File: src/rtl/apb_master.sv
`default_nettype none
// ============================================================================
// Module   : apb_master
// Brief    : valid/ready command to APB requester with wait-state timeout
// Revision : 1.0
// ============================================================================
module apb_master #(
    parameter int ADDR_WIDTH = 32,
    parameter int DATA_WIDTH = 32,
    parameter int TIMEOUT    = 16
) (
    input  logic                  clk,
    input  logic                  rst_n,
    input  logic                  cmd_valid,
    output logic                  cmd_ready,
    input  logic                  cmd_write,
    input  logic [ADDR_WIDTH-1:0] cmd_addr,
    input  logic [DATA_WIDTH-1:0] cmd_wdata,
    output logic                  rsp_valid,
    input  logic                  rsp_ready,
    output logic [DATA_WIDTH-1:0] rsp_rdata,
    output logic                  rsp_err,
    output logic                  rsp_timeout,
    output logic                  psel,
    output logic                  penable,
    output logic                  pwrite,
    output logic [ADDR_WIDTH-1:0] paddr,
    output logic [DATA_WIDTH-1:0] pwdata,
    input  logic                  pready,
    input  logic                  pslverr,
    input  logic [DATA_WIDTH-1:0] prdata
);

    typedef enum logic [1:0] {
        IDLE   = 2'd0,
        SETUP  = 2'd1,
        ACCESS = 2'd2
    } state_t;

    // Counter value seen on the last permitted ACCESS cycle without pready.
    localparam logic [15:0] C_TO_LAST = 16'(TIMEOUT - 1);
    localparam logic        C_TO_EN   = (TIMEOUT != 0);

    state_t                  state_q, state_d;
    logic                    psel_q, psel_d;
    logic                    penable_q, penable_d;
    logic                    pwrite_q, pwrite_d;
    logic [ADDR_WIDTH-1:0]   paddr_q, paddr_d;
    logic [DATA_WIDTH-1:0]   pwdata_q, pwdata_d;
    logic                    rsp_valid_q, rsp_valid_d;
    logic                    rsp_err_q, rsp_err_d;
    logic                    rsp_timeout_q, rsp_timeout_d;
    logic [DATA_WIDTH-1:0]   rsp_rdata_q, rsp_rdata_d;
    logic [15:0]             cnt_q, cnt_d;
    logic                    cmd_hs;

    assign cmd_ready = (state_q == IDLE) & ~rsp_valid_q;
    assign cmd_hs    = cmd_valid & cmd_ready;

    always_comb begin
        state_d       = state_q;
        psel_d        = psel_q;
        penable_d     = penable_q;
        pwrite_d      = pwrite_q;
        paddr_d       = paddr_q;
        pwdata_d      = pwdata_q;
        rsp_valid_d   = rsp_valid_q;
        rsp_err_d     = rsp_err_q;
        rsp_timeout_d = rsp_timeout_q;
        rsp_rdata_d   = rsp_rdata_q;
        cnt_d         = cnt_q;

        if (rsp_valid_q && rsp_ready) begin
            rsp_valid_d = 1'b0;
        end

        case (state_q)
            IDLE: begin
                if (cmd_hs) begin
                    pwrite_d = cmd_write;
                    paddr_d  = cmd_addr;
                    pwdata_d = cmd_wdata;
                    psel_d   = 1'b1;
                    state_d  = SETUP;
                end
            end
            SETUP: begin
                penable_d = 1'b1;
                cnt_d     = 16'd0;
                state_d   = ACCESS;
            end
            ACCESS: begin
                // pready is checked first so it wins over a same-cycle timeout.
                if (pready) begin
                    rsp_valid_d   = 1'b1;
                    rsp_err_d     = pslverr;
                    rsp_timeout_d = 1'b0;
                    rsp_rdata_d   = (~pwrite_q & ~pslverr) ? prdata : '0;
                    psel_d        = 1'b0;
                    penable_d     = 1'b0;
                    cnt_d         = 16'd0;
                    state_d       = IDLE;
                end else if (C_TO_EN && (cnt_q == C_TO_LAST)) begin
                    rsp_valid_d   = 1'b1;
                    rsp_err_d     = 1'b1;
                    rsp_timeout_d = 1'b1;
                    rsp_rdata_d   = '0;
                    psel_d        = 1'b0;
                    penable_d     = 1'b0;
                    cnt_d         = 16'd0;
                    state_d       = IDLE;
                end else begin
                    cnt_d = cnt_q + 16'd1;
                end
            end
            default: begin
                psel_d    = 1'b0;
                penable_d = 1'b0;
                cnt_d     = 16'd0;
                state_d   = IDLE;
            end
        endcase
    end

    always_ff @(posedge clk or negedge rst_n) begin
        if (!rst_n) begin
            state_q       <= IDLE;
            psel_q        <= 1'b0;
            penable_q     <= 1'b0;
            pwrite_q      <= 1'b0;
            paddr_q       <= '0;
            pwdata_q      <= '0;
            rsp_valid_q   <= 1'b0;
            rsp_err_q     <= 1'b0;
            rsp_timeout_q <= 1'b0;
            rsp_rdata_q   <= '0;
            cnt_q         <= 16'd0;
        end else begin
            state_q       <= state_d;
            psel_q        <= psel_d;
            penable_q     <= penable_d;
            pwrite_q      <= pwrite_d;
            paddr_q       <= paddr_d;
            pwdata_q      <= pwdata_d;
            rsp_valid_q   <= rsp_valid_d;
            rsp_err_q     <= rsp_err_d;
            rsp_timeout_q <= rsp_timeout_d;
            rsp_rdata_q   <= rsp_rdata_d;
            cnt_q         <= cnt_d;
        end
    end

    assign psel        = psel_q;
    assign penable     = penable_q;
    assign pwrite      = pwrite_q;
    assign paddr       = paddr_q;
    assign pwdata      = pwdata_q;
    assign rsp_valid   = rsp_valid_q;
    assign rsp_err     = rsp_err_q;
    assign rsp_timeout = rsp_timeout_q;
    assign rsp_rdata   = rsp_rdata_q;

endmodule
`default_nettype wire

File: config.mk
export PLATFORM = ihp-sg13g2
export DESIGN_NAME = apb_master
export DESIGN_NICKNAME = d
export VERILOG_FILES = /design/src/rtl/apb_master.sv
export SDC_FILE = /design/constraint.sdc
export NUM_CORES = 1
export LEC_CHECK = 0
export BUFFER_PORTS_ARGS = -buffer_cell sg13g2_buf_2
export CAP_MARGIN = 40
export CELL_PAD_IN_SITES_DETAIL_PLACEMENT = 1
export CELL_PAD_IN_SITES_GLOBAL_PLACEMENT = 1
export CORE_MARGIN = 20
export CORE_UTILIZATION = 36
export DETAILED_ROUTE_END_ITERATION = 16
export PLACE_DENSITY_LB_ADDON = 0.25
export SETUP_SLACK_MARGIN = 0.1
export SLEW_MARGIN = 20
export SYNTH_ARGS = -nofsm -noshare
export SYNTH_HDL_FRONTEND = slang
export SYNTH_SLANG_ARGS = --single-unit
File: constraint.sdc
create_clock -name clk -period 1.2 [get_ports clk]
set_input_delay 0.24 -clock clk [delete_from_list [all_inputs] [get_ports clk]]
set_output_delay 0.24 -clock clk [all_outputs]
set_load 0.03 [all_outputs]
File: ihp-sg13g2_excerpts/config.mk
# Some lines of ihp-sg13g2/config.mk
# The design's config.mk overrides what is set with ?=.
export DONT_USE_CELLS += \
sg13g2_lgcp_1 \
sg13g2_sighold \
sg13g2_slgcp_1 \
sg13g2_dfrbp_2
export IO_PLACER_V ?= Metal2
export IO_PLACER_H ?= Metal3
export CORE_MARGIN ?= 17.5
export PLACE_DENSITY ?= 0.65
export MIN_ROUTING_LAYER    ?= Metal2
export MAX_ROUTING_LAYER    ?= Metal5
File: ihp-sg13g2_excerpts/tech.lef
# Some lines of ihp-sg13g2/lef/sg13g2_tech.lef
LAYER Metal1
  TYPE ROUTING ;
  DIRECTION HORIZONTAL ;
  PITCH 0.42 ;
  WIDTH 0.16 ;
END Metal1
LAYER Metal2
  TYPE ROUTING ;
  DIRECTION VERTICAL ;
  PITCH 0.48 ;
  WIDTH 0.20 ;
END Metal2
LAYER Metal3
  TYPE ROUTING ;
  DIRECTION HORIZONTAL ;
  PITCH 0.42 ;
  WIDTH 0.20 ;
END Metal3
LAYER Metal4
  TYPE ROUTING ;
  DIRECTION VERTICAL ;
  PITCH 0.48 ;
  WIDTH 0.20 ;
END Metal4
LAYER Metal5
  TYPE ROUTING ;
  DIRECTION HORIZONTAL ;
  PITCH 0.42 ;
  WIDTH 0.20 ;
END Metal5
# Some lines of ihp-sg13g2/lef/sg13g2_stdcell.lef
SITE CoreSite
  CLASS CORE ;
  SIZE 0.48 BY 3.78 ;
END CoreSite
File: ihp-sg13g2_excerpts/setRC.tcl
# Some lines of ihp-sg13g2/setRC.tcl
# kohm/um and pF/um, for estimates until the routed wires are extracted.
set_layer_rc -layer Metal2 -resistance 2.53519E-03 -capacitance 1.69121E-04
set_layer_rc -layer Metal3 -resistance 1.54329E-03 -capacitance 1.82832E-04
set_layer_rc -layer Metal4 -resistance 6.31424E-04 -capacitance 1.66454E-04
set_layer_rc -layer Metal5 -resistance 6.84051E-04 -capacitance 8.57431E-05
set_wire_rc -signal -resistance 2.07259E-03 -capacitance 1.73072E-04
set_wire_rc -clock -resistance 2.48603E-03 -capacitance 1.44812E-04
File: ihp-sg13g2_excerpts/cells.lib
/* Excerpt of the cell library that the flow read, with its values unchanged. It holds, for a
   selection of cell families, the type with the most instances after synthesis of the first run.
   Some cells of the worst setup path after layout of the first run are included. Delay tables are
   given for some arcs of that path, cut to the rows and columns near its slews and loads. The other
   tables are samples, cut to their first index points. Other cells, attributes and tables are
   omitted. */
/* ihp-sg13g2/lib/sg13g2_stdcell_typ_1p20V_25C.lib */
library (sg13g2_stdcell_typ_1p20V_25C) {
  delay_model : table_lookup;
  capacitive_load_unit (1,pf);
  leakage_power_unit : "1pW";
  time_unit : "1ns";
  voltage_unit : "1V";
  input_threshold_pct_fall : 50;
  input_threshold_pct_rise : 50;
  nom_temperature : 25;
  nom_voltage : 1.2;
  output_threshold_pct_fall : 50;
  output_threshold_pct_rise : 50;
  slew_lower_threshold_pct_fall : 20;
  slew_lower_threshold_pct_rise : 20;
  slew_upper_threshold_pct_fall : 80;
  slew_upper_threshold_pct_rise : 80;
  operating_conditions (sg13g2_stdcell_typ_1p20V_25C) {
    process : 1;
    temperature : 25;
    voltage : 1.2;
  }
  power_lut_template (POWER_7x7ds1) {
    variable_1 : input_transition_time;
    variable_2 : total_output_net_capacitance;
  }
  lu_table_template (TIMING_DELAY_7x7ds1) {
    variable_1 : input_net_transition;
    variable_2 : total_output_net_capacitance;
  }
  power_lut_template (passive_POWER_7x1ds1) {
    variable_1 : input_transition_time;
  }
  cell (sg13g2_a21o_1) {
    area : 12.7008;
    cell_leakage_power : 158.296;
    pin (X) {
      direction : "output";
      function : "((A1*A2)+B1)";
    }
    pin (A1) {
      direction : "input";
      capacitance : 0.00271758;
    }
    pin (A2) {
      direction : "input";
      capacitance : 0.00280734;
    }
    pin (B1) {
      direction : "input";
      capacitance : 0.00263163;
    }
  }
  cell (sg13g2_and2_1) {
    area : 9.072;
    pin (X) {
      direction : "output";
      function : "(A*B)";
      timing () {
        related_pin : "B";
        timing_sense : positive_unate;
        timing_type : combinational;
        cell_rise (TIMING_DELAY_7x7ds1) {
          index_1 ("0.0186, 0.0966");
          index_2 ("0.001, 0.0234");
          values ( \
            "0.0708644, 0.139707", \
            "0.101782, 0.171414" \
          );
        }
      }
    }
    pin (A) {
      direction : "input";
      capacitance : 0.00254256;
    }
    pin (B) {
      direction : "input";
      capacitance : 0.00253612;
    }
  }
  cell (sg13g2_buf_4) {
    area : 14.5152;
    pin (X) {
      direction : "output";
      function : "A";
      timing () {
        related_pin : "A";
        timing_sense : positive_unate;
        timing_type : combinational;
        cell_rise (TIMING_DELAY_7x7ds1) {
          index_1 ("0.0186, 0.0966");
          index_2 ("0.001, 0.0936");
          values ( \
            "0.0708627, 0.146472", \
            "0.112562, 0.189354" \
          );
        }
      }
    }
    pin (A) {
      direction : "input";
      capacitance : 0.00370215;
    }
  }
  cell (sg13g2_dfrbpq_1) {
    area : 48.9888;
    cell_leakage_power : 510.516;
    pin (Q) {
      direction : "output";
      function : "IQ";
      timing () {
        related_pin : "CLK";
        timing_sense : non_unate;
        timing_type : rising_edge;
        cell_rise (TIMING_DELAY_7x7ds1) {
          index_1 ("0.0186, 0.0966");
          index_2 ("0.001, 0.0234, 0.039");
          values ( \
            "0.156312, 0.221556, 0.264872", \
            "0.193883, 0.259702, 0.303134" \
          );
        }
      }
    }
    pin (CLK) {
      direction : "input";
      capacitance : 0.00276968;
      internal_power () {
        rise_power (passive_POWER_7x1ds1) {
          index_1 ("0.0186, 0.0966, 0.174");
          values ( \
            "0.0110468, 0.0106605, 0.0106869" \
          );
        }
      }
    }
    pin (D) {
      direction : "input";
      capacitance : 0.00141962;
    }
    pin (RESET_B) {
      direction : "input";
      capacitance : 0.00508666;
    }
    ff (IQ,IQN) {
      clear : "RESET_B'";
      clocked_on : "CLK";
      next_state : "D";
    }
  }
  cell (sg13g2_mux2_1) {
    area : 18.144;
    cell_leakage_power : 246.339;
    pin (X) {
      direction : "output";
      function : "(!S*A0)+(S*A1)";
      internal_power () {
        related_pin : "S";
        rise_power (POWER_7x7ds1) {
          index_1 ("0.0186, 0.0966");
          index_2 ("0.001, 0.0234, 0.039");
          values ( \
            "0.00907677, 0.00945737, 0.00948487", \
            "0.00898543, 0.00934673, 0.00940513" \
          );
        }
      }
    }
    pin (A0) {
      direction : "input";
      capacitance : 0.00278055;
    }
    pin (A1) {
      direction : "input";
      capacitance : 0.00288461;
    }
    pin (S) {
      direction : "input";
      capacitance : 0.00505031;
    }
  }
  cell (sg13g2_nand3_1) {
    area : 9.072;
    pin (Y) {
      direction : "output";
      function : "!(A*B*C)";
      timing () {
        related_pin : "B";
        timing_sense : negative_unate;
        timing_type : combinational;
        cell_fall (TIMING_DELAY_7x7ds1) {
          index_1 ("0.0186, 0.0966, 0.174");
          index_2 ("0.001, 0.0234");
          values ( \
            "0.0533148, 0.188643", \
            "0.0793009, 0.223065", \
            "0.0964369, 0.254611" \
          );
        }
      }
    }
    pin (A) {
      direction : "input";
      capacitance : 0.00287977;
    }
    pin (B) {
      direction : "input";
      capacitance : 0.00300949;
    }
    pin (C) {
      direction : "input";
      capacitance : 0.00297917;
    }
  }
  cell (sg13g2_nor4_2) {
    area : 21.7728;
    pin (Y) {
      direction : "output";
      function : "!(A+B+C+D)";
      timing () {
        related_pin : "D";
        timing_sense : negative_unate;
        timing_type : combinational;
        cell_rise (TIMING_DELAY_7x7ds1) {
          index_1 ("0.0186, 0.0966");
          index_2 ("0.001, 0.0468, 0.078");
          values ( \
            "0.0622659, 0.339914, 0.524625", \
            "0.0865372, 0.365531, 0.550956" \
          );
        }
      }
    }
    pin (A) {
      direction : "input";
      capacitance : 0.00575888;
    }
    pin (B) {
      direction : "input";
      capacitance : 0.00571716;
    }
    pin (C) {
      direction : "input";
      capacitance : 0.00567206;
    }
    pin (D) {
      direction : "input";
      capacitance : 0.00553397;
    }
  }
  cell (sg13g2_o21ai_1) {
    area : 9.072;
    pin (Y) {
      direction : "output";
      function : "!((A1+A2)*B1)";
      timing () {
        related_pin : "A1";
        timing_sense : negative_unate;
        timing_type : combinational;
        cell_fall (TIMING_DELAY_7x7ds1) {
          index_1 ("0.0186, 0.0966, 0.174");
          index_2 ("0.001, 0.0234, 0.039");
          values ( \
            "0.0463427, 0.141384, 0.206096", \
            "0.0732122, 0.176555, 0.241735", \
            "0.089886, 0.206298, 0.274053" \
          );
        }
      }
    }
    pin (A1) {
      direction : "input";
      capacitance : 0.00337155;
    }
    pin (A2) {
      direction : "input";
      capacitance : 0.0033406;
    }
    pin (B1) {
      direction : "input";
      capacitance : 0.00320963;
    }
  }
}
=== After elaboration in Yosys (flattened, before gate mapping) ===
Cells that the tools add are included.

* Flip-flop bits (word level): 120
* Input bits: 103
* Output and inout port bits: 103
* Word-level logic and storage cells: 55

* Add/subtract/negate cells: 1
* Eq/ne operators: 5
* Multiplexer cells: 22
* Bitwise operators: 8
* Reduce and logical (&&, ||, !) cells: 8

{| class="wikitable"
|+ Operators with widths
! cell !! number
|-
| $mux W32 || 3
|-
| $mux W16 || 2
|-
| $pmux W16 S2 || 1
|-
| $add A16 B1 Y16 const B || 1
|-
| $eq A16 B4 Y1 const B || 1
|-
| $mux W1 || 10
|-
| $reduce_and A2 Y1 || 4
|-
| $mux W2 || 3
|-
| $pmux W1 S3 || 2
|-
| $pmux W2 S3 || 1
|-
| $not A1 Y1 || 5
|-
| $and A1 B1 Y1 || 3
|-
| $ne A3 B3 Y1 const B || 1
|-
| $reduce_and A3 Y1 || 1
|-
| $eq A2 B1 Y1 const B || 1
|-
| $eq A2 B2 Y1 const B || 1
|-
| $logic_not A2 Y1 || 1
|-
| $ne A2 B2 Y1 const B || 1
|-
| $reduce_bool A2 Y1 || 1
|-
| $logic_and A1 B1 Y1 || 1
|}

=== Depth between registers and ports, before layout ===
Gate-level depths: netlist of the first run.

* Depth in word-level cells: 5
* Gate-level depth with buffers: 7
* Mapped depth without buffers: 4

=== Worst setup path before layout of the first run ===
No wires, ideal clock.

* Kind: reg2reg
* Start point: register state_q[1]
* End point: register paddr_q[26] (netlist: paddr[26])
* Setup time: 0.119 ns
* Arrival time: 0.983 ns
* Data required time: 1.081 ns
* Path slack: 0.097 ns
* Cell stages (with the launch flop): 7
* Path buffers: 3
* Clock period less this slack: 1.103 ns
* Path through: dfrbpq_1 > buf_2 > nor3_2 > nand2_1 > buf_4 > buf_4 > mux2_1

* Word-level cells in the longest chain between the ends: 4

{| class="wikitable"
|+ Ends and longest elaborated chain
! item !! line !! text
|-
| start: declaration || 44 || <nowiki>state_t state_q, state_d;</nowiki>
|-
| start signal: assignment || 139 || <nowiki>state_q <= state_d;</nowiki>
|-
| $logic_not A2 Y1 || 57 || <nowiki>assign cmd_ready = (state_q == IDLE) & ~rsp_valid_q;</nowiki>
|-
| $and A1 B1 Y1 || 57 ||
|-
| via cmd_ready || 15 || <nowiki>output logic cmd_ready,</nowiki>
|-
| $and A1 B1 Y1 || 58 || <nowiki>assign cmd_hs = cmd_valid & cmd_ready;</nowiki>
|-
| $reduce_and A2 Y1 (no line) || - ||
|-
| end signal: assignment || 143 || <nowiki>paddr_q <= paddr_d;</nowiki>
|-
| end: declaration || 48 || <nowiki>logic [ADDR_WIDTH-1:0] paddr_q, paddr_d;</nowiki>
|}

The timed path passes the listed nets, and every way through them passes these cells.
A chain may end at the register's enable or synchronous reset.

=== Worst setup path after layout of the first run ===
* Start point: register cnt_q[4]
* End point: register cnt_q[15]

* Word-level cells in the longest chain between the ends: 4
* Elaborated cells between the ends (all ways): 5
* Classes of those cells: add/sub (1); eq/ne (1); mux (3)

{| class="wikitable"
|+ Ends and longest elaborated chain
! item !! line !! text
|-
| start: declaration || 54 || <nowiki>logic [15:0] cnt_q, cnt_d;</nowiki>
|-
| start signal: assignment || 149 || <nowiki>cnt_q <= cnt_d;</nowiki>
|-
| $add A16 B1 Y16 / $eq A16 B4 Y1 (equally long branches) || 113, 103 ||
|-
| $mux W16 (*) || 103 || <nowiki>end else if (C_TO_EN && (cnt_q == C_TO_LAST)) begin</nowiki>
|-
| $mux W16 (*) || 94 || <nowiki>if (pready) begin</nowiki>
|-
| $pmux W16 S2 (*) || 77 || <nowiki>case (state_q)</nowiki>
|}

Mark *: on every way between the ends. The rest lies on a longest branch, timed or not.

=== Cells and area after synthesis of the first run, for the excerpt's cell types ===
{| class="wikitable"
|+ Instances and area
! cell !! number !! total area (µm²)
|-
| dfrbpq_1 || 120 || 5878.7
|-
| mux2_1 || 65 || 1179.4
|-
| a21o_1 || 41 || 520.7
|-
| and2_1 || 34 || 308.4
|-
| o21ai_1 || 15 || 136.1
|-
| nand3_1 || 7 || 63.5
|-
| buf_4 || 5 || 72.6
|-
| nor4_2 || 1 || 21.8
|-
| other types (23) || 86 || 859.9
|-
| total || 374 || 9041.0
|}

=== Worst setup path after layout of the first run, arc by arc ===
Extracted parasitics: loads include the wires, and delays are computed at the effective capacitance, not at the whole load.

* Kind: reg2reg
* Clock arrival at the launching flip-flop: 0.3662 ns

{| class="wikitable"
|+ Arcs
! cell !! pins !! edges !! wire delay to the input (ns) !! input transition (ns) !! output load (pF) !! cell delay (ns)
|-
| dfrbpq_1 || CLK -> Q || rise -> rise || 0.0000 || 0.0259 || 0.0105 || 0.1875
|-
| buf_4 || A -> X || rise -> rise || 0.0001 || 0.0520 || 0.0317 || 0.1137
|-
| nand3_1 || B -> Y || rise -> fall || 0.0006 || 0.0477 || 0.0167 || 0.1601
|-
| buf_2 || A -> X || fall -> fall || 0.0003 || 0.1582 || 0.0143 || 0.1349
|-
| nor4_2 || D -> Y || fall -> rise || 0.0002 || 0.0383 || 0.0076 || 0.1088
|-
| buf_2 || A -> X || rise -> rise || 0.0001 || 0.1304 || 0.0301 || 0.1490
|-
| and2_1 || B -> X || rise -> rise || 0.0013 || 0.0728 || 0.0041 || 0.1019
|-
| o21ai_1 || A1 -> Y || rise -> fall || 0.0000 || 0.0318 || 0.0020 || 0.0552
|}

* Arrival time: 1.3800 ns
* Data required time: 1.4460 ns
* Path slack: 0.0660 ns

==> impl_metrics.toml, run 1 <==
[route]
route.vias.total = 4032
viasPerCell = 5.53
wire_per_inst_um = 31.7
drc_errors = 0
routed.top_layer = "Metal4"
first_pass_iters = 4
drtAntennaViolNets = 0
wirelength_metal2_um = 12700
wirelength_um = 23100
wl_metal3_um = 10200
dr_wl_metal4_um = 154
drt_first_iter_violations = 162

[flow_run]
maxCapViolCount = 0

[sta]
report.final.slew_viol_count = 0
period_needed_ns = 1.13
fin_ws_ns = 0.0660
rsz0062_at_grt = "true"
setup_violations = 0
max_freq_mhz = 882
drv_fanout = 1
period_share_pct = 94.5
tightest_slew_ns = 0.243
skew_ns = 0.00490
slew-limit-headroom_pct = 90.3
hold_viol = 0

[cts]
clk_latency_ns = 0.37
clkTransAtPathRegs_ns = 0.03
cts-root-buf = "buf_8"
cts_buffers = 49
cts.path.max_buffers = 3
cts.sinks = 120
htree_levels = 5
cts_tree = "built"

[floorplan]
tap_cells = 0
die_y_um = 198
dieArea_sq_um = 39400
num_rows = 41
die_x_um = 198
start_util_pct = 36.9
core_sq_um = 24500
io_pins = 206

[pwr]
p_per_area_nw_per_um2 = 1450
power.leakage_nw = 744
ir_worst_vdd_uv = 15500
total_power_mw = 19.6

[layout]
finalNonFillerCells = 729
drive_gt1_share_pct = 43.5
post-route-util_pct = 55.1
n_antenna_cell = 0
n_fill_cell = 1499
area_delta_synth_final_pct = 49.1
fin_nets = 826

[synthesis]
synth_top_area_share_pct = 65.0
synth_fp_nets = 477
ys_types = 31
syn_avg_cell_area_sq_um = 24.2
syn_area_sq_um = 9040
ys.flop_type = "dfrbpq_1"
synth_seq_area_share_pct = 65.0
netlist_instances = 374
synth_area_leader_cell = "dfrbpq_1"
ys_top_cells_by_area = "dfrbpq_1 (65%), mux2_1 (13%), a21o_1 (5.8%), and2_1 (3.4%), o21ai_1 (1.5%)"
ys_seq_elements = 120
yosys_warnings = 1

[setup_path]
path_class = "reg -> reg"
critical_path_required_ns = 1.45
setup.worst_path.start_class = "flop"
cp-end-kind = "flop"
crit_path_max_fanout = 7
cp.arrival_ns = 1.38

[status]
outcome = "finished with violations"
failed_checks = "max-fanout violations"

[global_routing]
grt_pass1_wl_um = 33300
antenna_found_initial = 0
grt-ovfl-total = 0
grt_max_degree = 17
grt_pass1_vias = 4574
track_usage_pct = 7.63

[placement]
placement.io_buffers = 205
dp_worst_setup_slack_ns = -0.0276
place.gp.congestion = 0.606
place_inst = 628
dp_hpwl_um = 17600

[hold_path]
hp-class = "in -> reg"
worst max-delay path, cell delays in order, from the launching register on:
cell      delay, ns
dfrbpq_1       0.19
buf_4          0.11
nand3_1        0.16
buf_2          0.13
nor4_2         0.11
buf_2          0.15
and2_1         0.10
o21ai_1        0.06
metrics by stage:
step	instance area, sq um	TNS, ns	hold WS (ns)
floorplan	9040	0	0.290
global placement	11300	0	0.282
detailed placement	11300	-0.300	0.285
CTS	13200	0	0.00204
global route	13500	0	0.000152
finish	13500	0	0.0143
cell usage in the layout (no fill, tap or decap), types with 15 or more instances in the layout:
master,instances
dfrbpq_1,112
inv_1,18
buf_16,19
and2_1,34
buf_1,68
a21o_1,41
mux2_1,65
buf_2,227
buf_8,45
o21ai_1,15
synthesized netlist by cell type, drive strengths merged (3+ instances only):
cell type,n
nor3,9
nand2b,3
and2,34
inv,10
nand4,6
nor2b,3
nor4,8
nand2,11
o21ai,15
buf,18
nor2,5
mux2,65
a21oi,6
a22oi,4
dfrbpq,120
nand3,7
a21o,41
flip-flops by register name (all words and copies together) (netlist names), 2 cells and up:
| register | cells |
|---|---|
| cnt_q | 16 |
| pwdata | 32 |
| state_q | 2 |
| rsp_rdata | 32 |
| paddr | 32 |
power by group:
part	internal, mW	switching [mW]	total [mW]
clock network	3.96	1.54	5.50
logic	2.55	3.08	5.63
registers	7.85	0.610	8.46
total	14.4	5.23	19.6
area by class of cell:
type | instances | area [sq um] | area share [%]
inverters | 10 | 54.4 | 0.404
flip-flops and latches | 120 | 5890 | 43.7
multi-input cells | 226 | 2930 | 21.7
repair buffers | 316 | 3060 | 22.7
clock inverters | 8 | 43.5 | 0.323
clock buffers | 49 | 1500 | 11.2
kinds of logic (layout without fill, tap and decap cells):
logic type,after synthesis,after routing,share of synthesized area [%]
and+or+nand+nor,93,93,9.99
xor gates and xnor gates,2,2,0.321
buffers and inverters,28,383,3.27
muxes,65,65,13.0
DFF,120,120,65.0
AOI/OAI and AO/OA,66,66,8.35
metal layers:
| layer | vias up | GRT usage (%) |
|---|---|---|
| Metal2 | 1872 | 19.1 |
| Metal4 | 0 | 0 |
| Metal3 | 31 | 12.2 |
| Metal5 | - | 0 |
| Metal1 | 2129 | - |
worst paths after layout:
check                           from    endpoint  slack (ns)  cells after the start
setup / recovery            cnt_q[4]   cnt_q[15]        0.07                      7
hold / removal             rsp_ready   rsp_valid        0.01                      2
setup reg to reg            cnt_q[4]   cnt_q[15]        0.07                      7
hold reg to reg              rsp_err     rsp_err        0.29                      2
max in group asynchronous      rst_n    paddr[9]        0.61                      4
min in group asynchronous      rst_n  pwdata[29]        0.14                      1
what timing repair did:
action	4_1_cts	5_1_grt
setup buffers	24	20
pin swaps	12	39
hold buffers	0	0
setup endpoints to repair	73	73
gates resized for setup	26	28
Note: power is estimated with default switching activity, not from simulation.
==> run 2: changes to the inputs <==
--- a/config.mk
+++ b/config.mk
@@ -12,6 +12,7 @@
 export CORE_MARGIN = 20
 export CORE_UTILIZATION = 36
 export DETAILED_ROUTE_END_ITERATION = 16
+export HOLD_SLACK_MARGIN = 0.05
 export PLACE_DENSITY_LB_ADDON = 0.25
 export SETUP_SLACK_MARGIN = 0.1
 export SLEW_MARGIN = 20
==> impl_metrics.toml, run 2 (same netlist as run 1, synthesis figures left out) <==
[status]
outcome = "finished with violations"
failed_checks = "max-fanout violations"

[cts]
htree_levels = 5
cts.path.max_buffers = 3
cts-root-buf = "buf_8"
cts_tree = "built"
clkTransAtPathRegs_ns = 0.03
clk_latency_ns = 0.37
cts.sinks = 120
cts_buffers = 49

[setup_path]
timing.rr.start = "cnt_q[4]"
startpoint = "cnt_q[4]"
cp.arrival_ns = 1.38
setup.worst_path.start_class = "flop"
cp-end-kind = "flop"
crit_slowest_cell = "dfrbpq_1"
crit_path_max_fanout = 7
crit_family = "buffers and inverters"
critical_path_required_ns = 1.45
slowest_delay_ns = 0.19
crit_top_cell = "buf_2"
crit_path_cell_trace = "buf_4, nand3_1, buf_2, nor4_2, buf_2, and2_1, o21ai_1"
path_class = "reg -> reg"
path_buf_inv = 3

[layout]
fin_nets = 860
post-route-util_pct = 57.4
area_delta_synth_final_pct = 55.3
n_antenna_cell = 0
layout_commonest_cell = "buf_2"
layout_common_cells = "buf_2 (227), dfrbpq_1 (112), buf_1 (68)"
drive_gt1_share_pct = 41.5
n_fill_cell = 1463

[floorplan]
tap_cells = 0
dieArea_sq_um = 39400
die_x_um = 198
die_y_um = 198
core_sq_um = 24500
io_pins = 206
start_util_pct = 36.9
num_rows = 41

[route]
drc_errors = 0
wirelength_um = 24400
first_pass_iters = 4
wire_per_inst_um = 32.0
route.vias.total = 4184
drt_first_iter_violations = 186
drtAntennaViolNets = 0
viasPerCell = 5.48

[sta]
report.final.slew_viol_count = 0
tightest_slew_ns = 0.242
period_needed_ns = 1.14
setup_violations = 0
hold_viol = 0
drv_fanout = 1
skew_ns = 0.00521
period_share_pct = 94.7
slew-limit-headroom_pct = 90.4
max_freq_mhz = 880
rsz0062_at_grt = "true"

[placement]
place.gp.congestion = 0.606
dp_hpwl_um = 17600
placement.io_buffers = 205

[pwr]
ir_worst_vdd_uv = 20700
total_power_mw = 19.7
power.leakage_nw = 719
p_per_area_nw_per_um2 = 1410

[global_routing]
grt-ovfl-total = 0
antenna_found_initial = 0
grt_pass1_wl_um = 34400
grt_pass1_vias = 4643
grt_max_degree = 17
track_usage_pct = 7.85

[hold_path]
min_from = "cmd_wdata[20]"
hp-class = "in -> reg"

[flow_run]
maxCapViolCount = 0
## run 2: changes by cell type in the layout (fill, tap and decap cells not counted)
cell,before,now
dlygate4sd3_1,0,34
## run 2: layer usage
layer / global-route usage [%] / up-vias / wire [um]
Metal1: - / 2197 / -
Metal2: 20.0 / 1951 / 13900
Metal3: 12.3 / 36 / 10300
Metal4: 0 / 0 / 220
Metal5: 0 / - / 0
## run 2: timing repair
item / in CTS / in global routing
hold buffers: 24 / 10
gates resized for setup: 26 / 28
endpoints found under the hold margin: 24 / 10
setup buffers: 24 / 20
pin swaps: 12 / 39
setup endpoints to repair: 73 / 73
## run 2: final cells by class
cell class / count / area, sq um / share of cell area, %
Clock buffer: 49 / 1500 / 10.7
Clock inverter: 8 / 43.5 / 0.310
Inverter: 10 / 54.4 / 0.388
Multi-Input combinational cell: 226 / 2930 / 20.9
Sequential cell: 120 / 5890 / 42.0
Timing Repair Buffer: 350 / 3610 / 25.7
## run 2: path summary, 6_finish.rpt
kind	end	slack [ns]	cells after the start
hold / removal	pwdata[20]	0.07	2
max in group asynchronous	paddr[9]	0.61	4
min in group asynchronous	pwdata[29]	0.14	1
hold reg to reg	rsp_err	0.29	2
setup / recovery	cnt_q[15]	0.06	7
setup reg to reg	cnt_q[15]	0.06	7
## run 2: report_power, final
part | switching, mW | internal (mW)
combinational | 3.14 | 2.61
sequential | 0.622 | 7.85
clock | 1.54 | 3.96
## run 2: worst register-to-register path: stages, from the launching register on
cell and delay (ns):
dfrbpq_1 0.19, buf_4 0.11, nand3_1 0.16, buf_2 0.14
nor4_2 0.11, buf_2 0.15, and2_1 0.10, o21ai_1 0.06
## run 2: stage by stage
step / worst slack, ns / TNS (ns) / instances / cell area (sq um) / hold WS, ns
after floorplan: 0.102 / 0 / 374 / 9040 / 0.290
after global placement: 0.0129 / 0 / 626 / 11300 / 0.282
after detailed placement: -0.0276 / -0.300 / 628 / 11300 / 0.285
after CTS: 0.0804 / 0 / 733 / 13600 / 0.0501
after global routing: 0.0190 / 0 / 763 / 14000 / 0.0502
final: 0.0631 / 0 / 763 / 14000 / 0.0702
==> run 3: changes to the inputs <==
--- a/config.mk
+++ b/config.mk
@@ -14,6 +14,7 @@
 export DETAILED_ROUTE_END_ITERATION = 16
 export HOLD_SLACK_MARGIN = 0.05
 export PLACE_DENSITY_LB_ADDON = 0.25
+export REMOVE_ABC_BUFFERS = 1
 export SETUP_SLACK_MARGIN = 0.1
 export SLEW_MARGIN = 20
 export SYNTH_ARGS = -nofsm -noshare
==> impl_metrics.toml, run 3 (same netlist as run 1, synthesis figures left out) <==
[sta]
tightest_slew_ns = 0.227
rsz0062_at_grt = "true"
hold_viol = 0
max_freq_mhz = 872
report.final.slew_viol_count = 0
period_needed_ns = 1.15
setup_tns_ns = 0
drv_fanout = 1
skew_ns = 0.0201
slew-limit-headroom_pct = 90.9
period_share_pct = 95.6
setup_violations = 0
hold-worst-slack_ns = 0.0730

[setup_path]
crit_slowest_cell = "and4_1"
critical_path_required_ns = 1.46
crit_path_cell_trace = "and4_1, and4_1, o21ai_1, buf_8, buf_16, buf_1, a21o_1"
reg2reg_depth = 7
crit_family = "simple AND/OR/NAND/NOR gates"
crit_top_cell = "and4_1"
ff2ff_setup_slack_ns = 0.05
crit_path_max_fanout = 8
setup.worst_path.start_class = "flop"
timing.rr.start = "cnt_q[2]"
cp-end-kind = "flop"
slowest_delay_ns = 0.20
path_class = "reg -> reg"
path_buf_inv = 3
r2r-end = "rsp_rdata[14]"
cp.arrival_ns = 1.41

[pwr]
ir_worst_vdd_uv = 10800
p_per_area_nw_per_um2 = 1370
power.leakage_nw = 695

[floorplan]
io_pins = 206
start_util_pct = 36.9
core_sq_um = 24500
dieArea_sq_um = 39400
num_rows = 41
tap_cells = 0
die_y_um = 198
die_x_um = 198

[global_routing]
grt-ovfl-total = 0
grt_max_degree = 17
antenna_found_initial = 0
grt_pass1_wl_um = 34100
grt_pass1_vias = 4589
track_usage_pct = 7.81

[layout]
post-route-util_pct = 59.3
layout_commonest_cell = "buf_2"
layout_common_cells = "buf_2 (222), dfrbpq_1 (109), dlygate4sd3_1 (70)"
drive_gt1_share_pct = 41.0
n_antenna_cell = 0
area_delta_synth_final_pct = 60.5
fin_nets = 878

[cts]
cts.sinks = 120
cts-root-buf = "buf_8"
cts.path.max_buffers = 3
cts_buffers = 49
clkTransAtPathRegs_ns = 0.02
clk_latency_ns = 0.38
htree_levels = 5
cts_tree = "built"

[placement]
dp_hpwl_um = 18300
place.gp.congestion = 0.631
placement.io_buffers = 205

[hold_path]
min_from = "cmd_wdata[23]"
hp-class = "in -> reg"
holdPathStages = 2
hold_end = "pwdata[23]"

[status]
failed_checks = "max-fanout violations"
outcome = "finished with violations"

[route]
route.vias.total = 4328
viasPerCell = 5.54
wirelength_um = 26500
drt_first_iter_violations = 154
first_pass_iters = 4
drtAntennaViolNets = 0
drc_errors = 0
wire_per_inst_um = 33.9

[flow_run]
maxCapViolCount = 0
run 3: changes by cell type in the layout (fill, tap and decap cells not counted), moves of 2 or more:
cell	before	now
dlygate4sd3_1	34	70
buf_1	68	51
buf_8	45	51
buf_2	227	222
dfrbpq_1	112	109
dfrbpq_2	8	11
a21oi_1	6	4
a21oi_2	0	2
buf_16	19	17
run 3: how the worst max path moves through the flow:
stage | start | end | slack, ns | depth (start not counted)
floorplan | rsp_valid | paddr[0] | -1.23 | 3
global placement | cnt_q[6] | rsp_rdata[8] | 0.01 | 6
detailed placement | cnt_q[6] | rsp_rdata[31] | -0.08 | 6
CTS | cnt_q[10] | rsp_rdata[6] | 0.08 | 6
global route | cnt_q[13] | rsp_rdata[12] | 0.03 | 6
finish | cnt_q[2] | rsp_rdata[14] | 0.05 | 7
run 3: worst register-to-register path: stages (launching register included):
cell and delay [ns]:
dfrbpq_2 0.19, and4_1 0.20, and4_1 0.19, o21ai_1 0.10, buf_8 0.13, buf_16 0.09, buf_1 0.06, a21o_1 0.10
run 3: final cells by class:
type / count / area (sq um)
Clock buffer: 49 / 1500
Clock inverter: 8 / 43.5
Fill cell: 1446 / 9960
Inverter: 10 / 54.4
Multi-Input combinational cell: 226 / 2930
Sequential cell: 120 / 5900
Timing Repair Buffer: 368 / 4080
run 3: power breakdown:
part | total, mW | switching, mW | internal [mW]
combinational | 5.85 | 3.18 | 2.67
clock | 5.52 | 1.56 | 3.96
sequential | 8.57 | 0.715 | 7.86
total | 19.9 | 5.45 | 14.5
run 3: per-stage QoR:
| step | std cells | area [sq um] | setup slack [ns] | total power, mW |
|---|---|---|---|---|
| after CTS | 715 | 13400 | 0.0757 | 19.7 |
| after detailed placement | 637 | 11400 | -0.0805 | 14.0 |
| after floorplan | 356 | 8800 | -1.23 | 11.7 |
| final | 781 | 14500 | 0.0531 | 19.9 |
| after global placement | 637 | 11400 | 0.0148 | 13.9 |
| after global routing | 781 | 14500 | 0.0298 | 20.7 |
run 3: timing repair:
action,CTS,global route
setup buffers,5,12
hold buffers,16,54
endpoints found under the setup margin,41,46
gates cloned,0,0
resized for setup,24,24
pin swaps,12,21
hold endpoints to repair,16,54
run 3: routing by layer:
layer	routed length, um	up-vias	track usage (%)
Metal4	262	0	0.0569
Metal1	-	2243	-
Metal2	14500	2045	18.4
Metal3	11700	40	13.3
Metal5	0	-	0
